File: config.mk
export PLATFORM = ihp-sg13g2
export DESIGN_NAME = dp_ram_sync
export DESIGN_NICKNAME = d
export VERILOG_FILES = /design/src/rtl/ram_pkg.sv /design/src/rtl/ram_rd_pipe.sv /design/src/rtl/dp_ram_sync.sv
export SDC_FILE = /design/constraint.sdc
export NUM_CORES = 2
export LEC_CHECK = 0
export BUFFER_PORTS_ARGS = -buffer_cell sg13g2_buf_4
export CAP_MARGIN = 5
export CELL_PAD_IN_SITES_DETAIL_PLACEMENT = 0
export CELL_PAD_IN_SITES_GLOBAL_PLACEMENT = 2
export CORE_UTILIZATION = 47
export CTS_CLUSTER_DIAMETER = 30
export DETAILED_ROUTE_END_ITERATION = 10
export PLACE_DENSITY_LB_ADDON = 0.15
export SLEW_MARGIN = 25
export SYNTH_ARGS = -nofsm -noshare
export SYNTH_HDL_FRONTEND = slang
export SYNTH_SLANG_ARGS = --single-unit
File: constraint.sdc
create_clock -name clock -period 2.4 [get_ports clock]
set_input_delay 0.72 -clock clock [delete_from_list [all_inputs] [get_ports clock]]
set_output_delay 0.72 -clock clock [all_outputs]
set_load 0.005 [all_outputs]
File: src/rtl/ram_pkg.sv
// ============================================================================
// ram_pkg: shared types, constants and legality checks for dp_ram_sync
// Revision: 1.0
// ============================================================================
`default_nettype none

package ram_pkg;

  typedef enum logic [0:0] {
    CLEAR = 1'b0,
    READY = 1'b1
  } clr_state_e;

  localparam int RDW_OLD = 0;
  localparam int RDW_NEW = 1;

  function automatic bit depth_legal(input int depth, input int addr_width);
    return (addr_width >= 1) && (addr_width <= 30) &&
           (depth >= 1) && (depth <= (1 << addr_width));
  endfunction

  function automatic bit latency_legal(input int rd_latency);
    return (rd_latency == 1) || (rd_latency == 2);
  endfunction

endpackage

`default_nettype wire

File: src/rtl/ram_rd_pipe.sv
// ============================================================================
// ram_rd_pipe: per-port read output register with optional second stage
// Revision: 1.0
// ============================================================================
`default_nettype none

module ram_rd_pipe #(
  parameter int RD_LATENCY = 1,
  parameter int DATA_WIDTH = 8
) (
  input  logic                  clk_i,
  input  logic                  rst_ni,
  input  logic                  valid_i,
  input  logic [DATA_WIDTH-1:0] data_i,
  output logic [DATA_WIDTH-1:0] q_o,
  output logic                  valid_o
);

  logic [DATA_WIDTH-1:0] s1_data_q, s1_data_d;
  logic                  s1_vld_q;

  // Data only moves on an accepted read so q holds between reads.
  assign s1_data_d = valid_i ? data_i : s1_data_q;

  always_ff @(posedge clk_i) begin
    if (!rst_ni) begin
      s1_data_q <= '0;
      s1_vld_q  <= 1'b0;
    end else begin
      s1_data_q <= s1_data_d;
      s1_vld_q  <= valid_i;
    end
  end

  generate
    if (RD_LATENCY == 2) begin : g_two_stage
      logic [DATA_WIDTH-1:0] s2_data_q, s2_data_d;
      logic                  s2_vld_q;

      assign s2_data_d = s1_vld_q ? s1_data_q : s2_data_q;

      always_ff @(posedge clk_i) begin
        if (!rst_ni) begin
          s2_data_q <= '0;
          s2_vld_q  <= 1'b0;
        end else begin
          s2_data_q <= s2_data_d;
          s2_vld_q  <= s1_vld_q;
        end
      end

      assign q_o     = s2_data_q;
      assign valid_o = s2_vld_q;
    end else begin : g_one_stage
      assign q_o     = s1_data_q;
      assign valid_o = s1_vld_q;
    end
  endgenerate

endmodule

`default_nettype wire

File: src/rtl/dp_ram_sync.sv
// ============================================================================
// dp_ram_sync: true dual-port synchronous RAM with reset-triggered clear
// Revision: 1.0
// ============================================================================
`default_nettype none

module dp_ram_sync
  import ram_pkg::*;
#(
  parameter int                    ADDR_WIDTH     = 8,
  parameter int                    DATA_WIDTH     = 8,
  parameter int                    DEPTH          = 256,
  parameter int                    RD_LATENCY     = 1,
  parameter int                    RDW_NEW        = 0,
  parameter int                    CLEAR_ON_RESET = 1,
  parameter logic [DATA_WIDTH-1:0] CLEAR_VALUE    = '0
) (
  input  logic                  clock,
  input  logic                  reset_n,
  output logic                  busy,
  input  logic [ADDR_WIDTH-1:0] address_a,
  input  logic [DATA_WIDTH-1:0] data_a,
  input  logic                  wren_a,
  input  logic                  rden_a,
  output logic [DATA_WIDTH-1:0] q_a,
  output logic                  valid_a,
  input  logic [ADDR_WIDTH-1:0] address_b,
  input  logic [DATA_WIDTH-1:0] data_b,
  input  logic                  wren_b,
  input  logic                  rden_b,
  output logic [DATA_WIDTH-1:0] q_b,
  output logic                  valid_b
);

  generate
    if (!latency_legal(RD_LATENCY)) begin : g_bad_latency
      $error("dp_ram_sync: RD_LATENCY must be 1 or 2");
    end
    if (!depth_legal(DEPTH, ADDR_WIDTH)) begin : g_bad_depth
      $error("dp_ram_sync: DEPTH must be between 1 and 2**ADDR_WIDTH");
    end
    if ((RDW_NEW != RDW_OLD) && (RDW_NEW != ram_pkg::RDW_NEW)) begin : g_bad_rdw
      $error("dp_ram_sync: RDW_NEW must be 0 or 1");
    end
  endgenerate

  localparam logic [ADDR_WIDTH-1:0] c_LAST_ADDR = ADDR_WIDTH'(DEPTH - 1);
  localparam logic [ADDR_WIDTH:0]   c_DEPTH     = (ADDR_WIDTH + 1)'(DEPTH);
  localparam bit                    c_RDW_NEW   = (RDW_NEW == ram_pkg::RDW_NEW);
  localparam bit                    c_CLEAR_EN  = (CLEAR_ON_RESET != 0);

  clr_state_e            state_q, state_d;
  logic [ADDR_WIDTH-1:0] clr_addr_q, clr_addr_d;
  logic                  busy_q, busy_d;

  logic [DATA_WIDTH-1:0] mem_q [DEPTH];

  always_ff @(posedge clock) begin
    if (!reset_n) begin
      state_q    <= c_CLEAR_EN ? CLEAR : READY;
      clr_addr_q <= '0;
      busy_q     <= c_CLEAR_EN;
    end else begin
      state_q    <= state_d;
      clr_addr_q <= clr_addr_d;
      busy_q     <= busy_d;
    end
  end

  always_comb begin
    state_d    = state_q;
    clr_addr_d = clr_addr_q;
    busy_d     = busy_q;
    case (state_q)
      CLEAR: begin
        clr_addr_d = clr_addr_q + ADDR_WIDTH'(1);
        if (clr_addr_q == c_LAST_ADDR) begin
          state_d    = READY;
          busy_d     = 1'b0;
          clr_addr_d = '0;
        end
      end
      READY:   busy_d = 1'b0;
      default: state_d = READY;
    endcase
  end

  logic w_ready, w_in_a, w_in_b, w_wr_a, w_wr_b, w_rd_a, w_rd_b;
  logic [DATA_WIDTH-1:0] w_rdata_a, w_rdata_b;

  assign w_ready = reset_n && (state_q == READY);
  assign w_in_a  = ({1'b0, address_a} < c_DEPTH);
  assign w_in_b  = ({1'b0, address_b} < c_DEPTH);
  assign w_wr_a  = w_ready && wren_a && w_in_a;
  assign w_wr_b  = w_ready && wren_b && w_in_b;
  assign w_rd_a  = w_ready && rden_a;
  assign w_rd_b  = w_ready && rden_b;

  // Cross-port reads see the pre-edge array, so they always return old data.
  assign w_rdata_a = !w_in_a                ? '0     :
                     (c_RDW_NEW && wren_a)  ? data_a : mem_q[address_a];
  assign w_rdata_b = !w_in_b                ? '0     :
                     (c_RDW_NEW && wren_b)  ? data_b : mem_q[address_b];

  // Port A is written last so it wins a same-address collision.
  always_ff @(posedge clock) begin
    if (reset_n) begin
      if (state_q == CLEAR) begin
        mem_q[clr_addr_q] <= CLEAR_VALUE;
      end else begin
        if (w_wr_b) mem_q[address_b] <= data_b;
        if (w_wr_a) mem_q[address_a] <= data_a;
      end
    end
  end

  ram_rd_pipe #(
    .RD_LATENCY(RD_LATENCY),
    .DATA_WIDTH(DATA_WIDTH)
  ) u_rd_pipe_a (
    .clk_i  (clock),
    .rst_ni (reset_n),
    .valid_i(w_rd_a),
    .data_i (w_rdata_a),
    .q_o    (q_a),
    .valid_o(valid_a)
  );

  ram_rd_pipe #(
    .RD_LATENCY(RD_LATENCY),
    .DATA_WIDTH(DATA_WIDTH)
  ) u_rd_pipe_b (
    .clk_i  (clock),
    .rst_ni (reset_n),
    .valid_i(w_rd_b),
    .data_i (w_rdata_b),
    .q_o    (q_b),
    .valid_o(valid_b)
  );

  assign busy = busy_q;

endmodule

`default_nettype wire

# Word level (Yosys, flattened, before mapping)

Memories as Yosys holds them, arrays and structs flattened. A register that Yosys moved wholly into a read port is not among the register bits.
Index checks and enable logic that the tools add are counted.

Word-level logic and storage cells: 37
RAM bits: 2048
Register bits after elaboration: 12
Memories kept: 1
Output and inout bits: 19

Mux-type cells: 19
Bitwise operators: 1
Add/subtract/negate cells: 1
Reduce and logical (&&, ||, !) cells: 8
Equality and inequality tests: 2

Memory list:

| name  | depth | width | read ports | clocked after memory_dff | wr ports | RTL line          | RTL |
|---|---|---|---|---|---|---|---|
| mem_q | 256   | 8     | 2          | 2                        | 2        | dp_ram_sync.sv:56 | `logic [DATA_WIDTH-1:0] mem_q [DEPTH];` |

Operators by type and width:

| cell                                                           | number |
|---|---|
| 8-bit two-way mux                                              | 3 |
| 1-bit two-way mux                                              | 15 |
| 8-bit by 1-bit adder with 8-bit output (second input constant) | 1 |
| 8-bit == test (second input constant)                          | 1 |
| 8-bit OR reduction                                             | 1 |
| 1-bit logical AND                                              | 5 |
| 1-bit zero test                                                | 2 |
| 2-bit inequality test (second input constant)                  | 1 |
| 1-bit one-hot mux with 2 select lines                          | 1 |
| 1-bit NOT                                                      | 1 |

# Depth between registers and ports, before layout

Depth in word-level cells: 8
Mapped depth: 16

# By module

A second synthesis with hierarchy kept.

Cell total of the unflattened synthesis: 10847
Area total of the unflattened synthesis: 255865.0 sq um

By module, submodules not included:

| module      | instances | cells an instance | area an instance (sq um) |
|---|---|---|---|
| dp_ram_sync | 1         | 10791             | 254424.4 |
| ram_rd_pipe | 2         | 28                | 720.3 |

# Worst setup path before layout

OpenSTA, ideal clock, no wires.

Path kind: input port to flip-flop
Start: input port wren_b
End: memory mem_q[2][7]
Library setup time: 122 ps
Path buffers: 6
Stages: 14
Arrival time: 2141 ps
Setup slack: 137 ps
Cell sequence: buf_8 > and3_2 > buf_16 > mux2_1 > buf_8 > nand2b_2 > or2_1 > buf_4 > nor2_2 > buf_8 > and2_1 > buf_4 > mux2_1 > mux2_1

RTL lines:

| item        | RTL line          | RTL |
|---|---|---|
| from (decl) | dp_ram_sync.sv:29 | `input logic wren_b,` |
| to (decl)   | dp_ram_sync.sv:56 |  |

==> summary.txt <==
Layout
  • Cell Count, Final, Fillers Out: 18,000
  • Ratio of cells with drive above 1 in the final layout: 21.0%
  • Area of the multi-input gates: 131,000 sq um
  • Sequential cell area: 102,000 sq um
  • Final #Nets: 17,500
  • Area Growth Syn to Fin: 36.1%
  • Fill count: 24,800

Global routing
  • Initial antenna violation count: 24
  • Total GRT Usage: 18.9%
  • First-pass GRT wire length: 1,200,000 microns
  • Vias in the first global route: 118,000
  • Global route total overflow: 0
  • Largest net degree at the start of global routing: 17

Synth
  • Syn Inst Count: 12,700
  • Top cells by area, synth: dfrbpq_1 40%, mux2_1 18%, mux4_1 16%
  • Flop and latch count out of synthesis: 2,076
  • Yosys top cell area share: 39.8%
  • Synth unique cells: 40
  • Most frequent cell after synthesis: mux2_1
  • Top post-synthesis cells by count: 2,493 x mux2_1, 2,076 x dfrbpq_1, 1,780 x nor2_1
  • Post-synth top area cell: dfrbpq_1
  • Register area share after synthesis: 39.8%
  • Dominant synthesized flop cell: dfrbpq_1
  • Average cell area after synthesis: 20.1 sq um
  • Area of the mapped netlist: 255,000 sq um
  • Ys Warns: 1

Floorplan
  • Tapcells inserted: 0
  • Die H: 772 microns
  • Die width: 772 microns
  • Row cnt: 194
  • Die Area: 596,000 sq um
  • I/O Pins: 57
  • Core ar.: 540,000 sq um
  • Initial Util: 47.3%

CTS
  • Post-CTS setup buffers: 0
  • Total CTS buffers: 922
  • TritonCTS clock tree: built
  • CTS Buffer Depth: 5
  • Worst skew pair latency: 570 ps
  • Reg clk slew, reported paths: 20 ps
  • Clk root buf: buf_16
  • CTS Sinks: 2,076
  • # hold bufs at CTS: 0
  • # H-tree levels: 7

Setup path
  • WP depth: 11
  • Largest delay share family, worst path: buffers and inverters
  • Reg2reg path depth: 15
  • Worst R2R Setup Slack: 290 ps
  • Crit Path Class: in -> reg
  • CP Capture Type: register
  • CP required: 2840 ps
  • Critical Path, Cell by Cell: buf_4 -> buf_4 -> buf_2 -> buf_2 -> mux4_1 -> mux2_1 -> buf_8 -> a22oi_1 -> nand4_1 -> nor3_1 -> nor2_1
  • Slowest stage delay, CP: 430 ps
  • CP max FO: 6
  • Reg2reg end: mem_q[16][4]
  • Worst reg2reg startpoint: state_q
  • Startpoint Class: primary input
  • Slowest cell on the critical path: nand4_1
  • Buf/Inv on CP: 5
  • Crit path DAT: 2960 ps

STA
  • # setup viols final: 8
  • Slew Limit Fails: 0
  • RSZ-0062 raised after global routing: false
  • Tmin final: 2520 ps
  • Final hold violations: 0
  • Max-fanout violation count: 4
  • Fmax: 397 MHz
  • Skew final: 17.7 ps
  • PnR worst setup slack: -117 ps
  • Final worst path period share: 105%
  • Fin Setup TNS: -294 ps
  • Slew @ Worst Pin: 936 ps
  • Max-Slew Margin vs Limit: 62.7%

Place
  • Port bufs: 56
  • Placed Cells incl. Taps: 16,600
  • Final GP Congestion: 0.654
  • DP Worst Slack: -802 ps
  • DP HPWL: 716,000 microns

Drt
  • Routed WL: 902,000 microns
  • Vias: 123,000
  • Initial DRC count: 11,500
  • Final ANT Viol Nets: 0
  • DRC viols: 0
  • Routed vias/inst: 6.83
  • Post-DR wirelength/cell: 50.0 microns
  • TritonRoute pass-1 iters: 5

Pwr
  • Power consumption: 0.134 W
  • Leakage: 15,400 nW
  • Power density cells: 387 nW/um^2
  • VDD IR max: 17.1 mV

Outcome
  • Failing checks: fanout limit, setup timing
  • Status: finished, violations left

Min path
  • Worst hold path cell count: 2
  • Hold Path End: mem_q[101][4]
  • Hold Path Class: reg -> reg
  • Min-delay src: mem_q[101][4]

Job
  • Max-cap violation count: 0
metrics by stage:
step / utilization [%] / hold slack, ps / area, sq um
final: 64.4 / 304 / 348000
after global routing: 64.4 / 246 / 348000
after CTS: 64.3 / 226 / 348000
after detailed placement: 55.4 / 293 / 299000
after global placement: 55.4 / 284 / 299000
after floorplan: - / 270 / 270000
cell families after synthesis:
family	after synthesis	synth area share (%)
DFF	2076	39.8
other	1	0.00284
xor gates and xnor gates	6	0.0341
and+or+nand+nor	3009	9.20
buffers and inverters	1809	8.88
AOI/OAI and AO/OA	2238	8.18
muxes	3577	33.9
layout make-up:
| class | count | area share, % |
|---|---|---|
| antenna | 3 | 0.00470 |
| sequential | 2076 | 29.2 |
| multi-input combinational | 8830 | 37.7 |
| tie | 2076 | 4.33 |
| clock buffer | 1035 | 13.1 |
| clock inverter | 438 | 0.801 |
| inverter | 26 | 0.0428 |
| timing repair buffer | 3542 | 14.8 |
cell usage in the layout, fill, tap and decap left out, types with 6 or more instances in the layout:
cell type / Yosys / final
a21o_1: 6 / 6
a21oi_1: 1758 / 1758
a21oi_2: 10 / 10
a221oi_1: 60 / 60
a22oi_1: 110 / 110
and2_1: 82 / 82
and3_1: 11 / 11
buf_1: 470 / 1169
buf_16: 14 / 1081
buf_2: 519 / 581
buf_4: 510 / 777
buf_8: 270 / 969
dfrbpq_1: 2076 / 2076
inv_1: 22 / 265
inv_2: 4 / 186
inv_4: 0 / 13
mux2_1: 2493 / 2493
mux4_1: 1084 / 1084
nand2_1: 613 / 613
nand2_2: 94 / 94
nand2b_1: 105 / 105
nand3_1: 84 / 84
nand4_1: 32 / 32
nor2_1: 1780 / 1780
nor2_2: 28 / 28
nor2b_1: 53 / 53
nor2b_2: 29 / 29
nor3_1: 44 / 43
nor4_1: 16 / 14
o21ai_1: 294 / 294
or2_1: 18 / 18
tiehi: 1 / 2076
where the power goes:
group          switching [W]  internal, W
sequential         0.0000310       0.0470
combinational        0.00288      0.00303
clock                 0.0205       0.0611
worst reg2reg max path, stage delays in order (launching register included):
cell and delay [ps]:
dfrbpq_1 170, and3_2 130, buf_1 160, buf_1 200
nor3_1 190, a21oi_2 110, buf_1 120, nor2_2 150
buf_8 130, buf_2 100, nand2_1 90, buf_8 110
buf_8 90, nor2_1 60, a21oi_1 60, o21ai_1 110
flip-flops by register name (all words and copies together) (netlist names):
register / cells
u_rd_pipe_b.valid_o: 1
state_q: 1
u_rd_pipe_a.valid_o: 1
mem_q: 2048
clr_addr_q: 8
busy: 1
u_rd_pipe_a.q_o: 8
u_rd_pipe_b.q_o: 8
timing repair:
action                     CTS  global route
hold endpoints to repair     0             0
pin swaps                    1             2
gates resized for setup      5             3
setup endpoints to repair    3             3
layer usage:
layer   vias to the layer above  global-route usage (%)  wire, microns
Metal3                     6744                    31.0         405000
Metal5                        -                   0.266           7020
Metal4                      407                    3.06          83400
Metal2                    59300                    42.3         406000
Metal1                    56700                       -              -
how the worst max path moves through the flow:
stage,from,end
2_1_floorplan,wren_b,mem_q[2][7]
3_3_place_gp,address_a[1],u_rd_pipe_a.q_o[5]
3_5_place_dp,address_b[0],u_rd_pipe_b.q_o[6]
4_1_cts,address_a[0],u_rd_pipe_a.q_o[1]
5_1_grt,address_a[1],u_rd_pipe_a.q_o[6]
6_report,address_a[0],u_rd_pipe_a.q_o[2]
(Power assumes the default switching activity.)
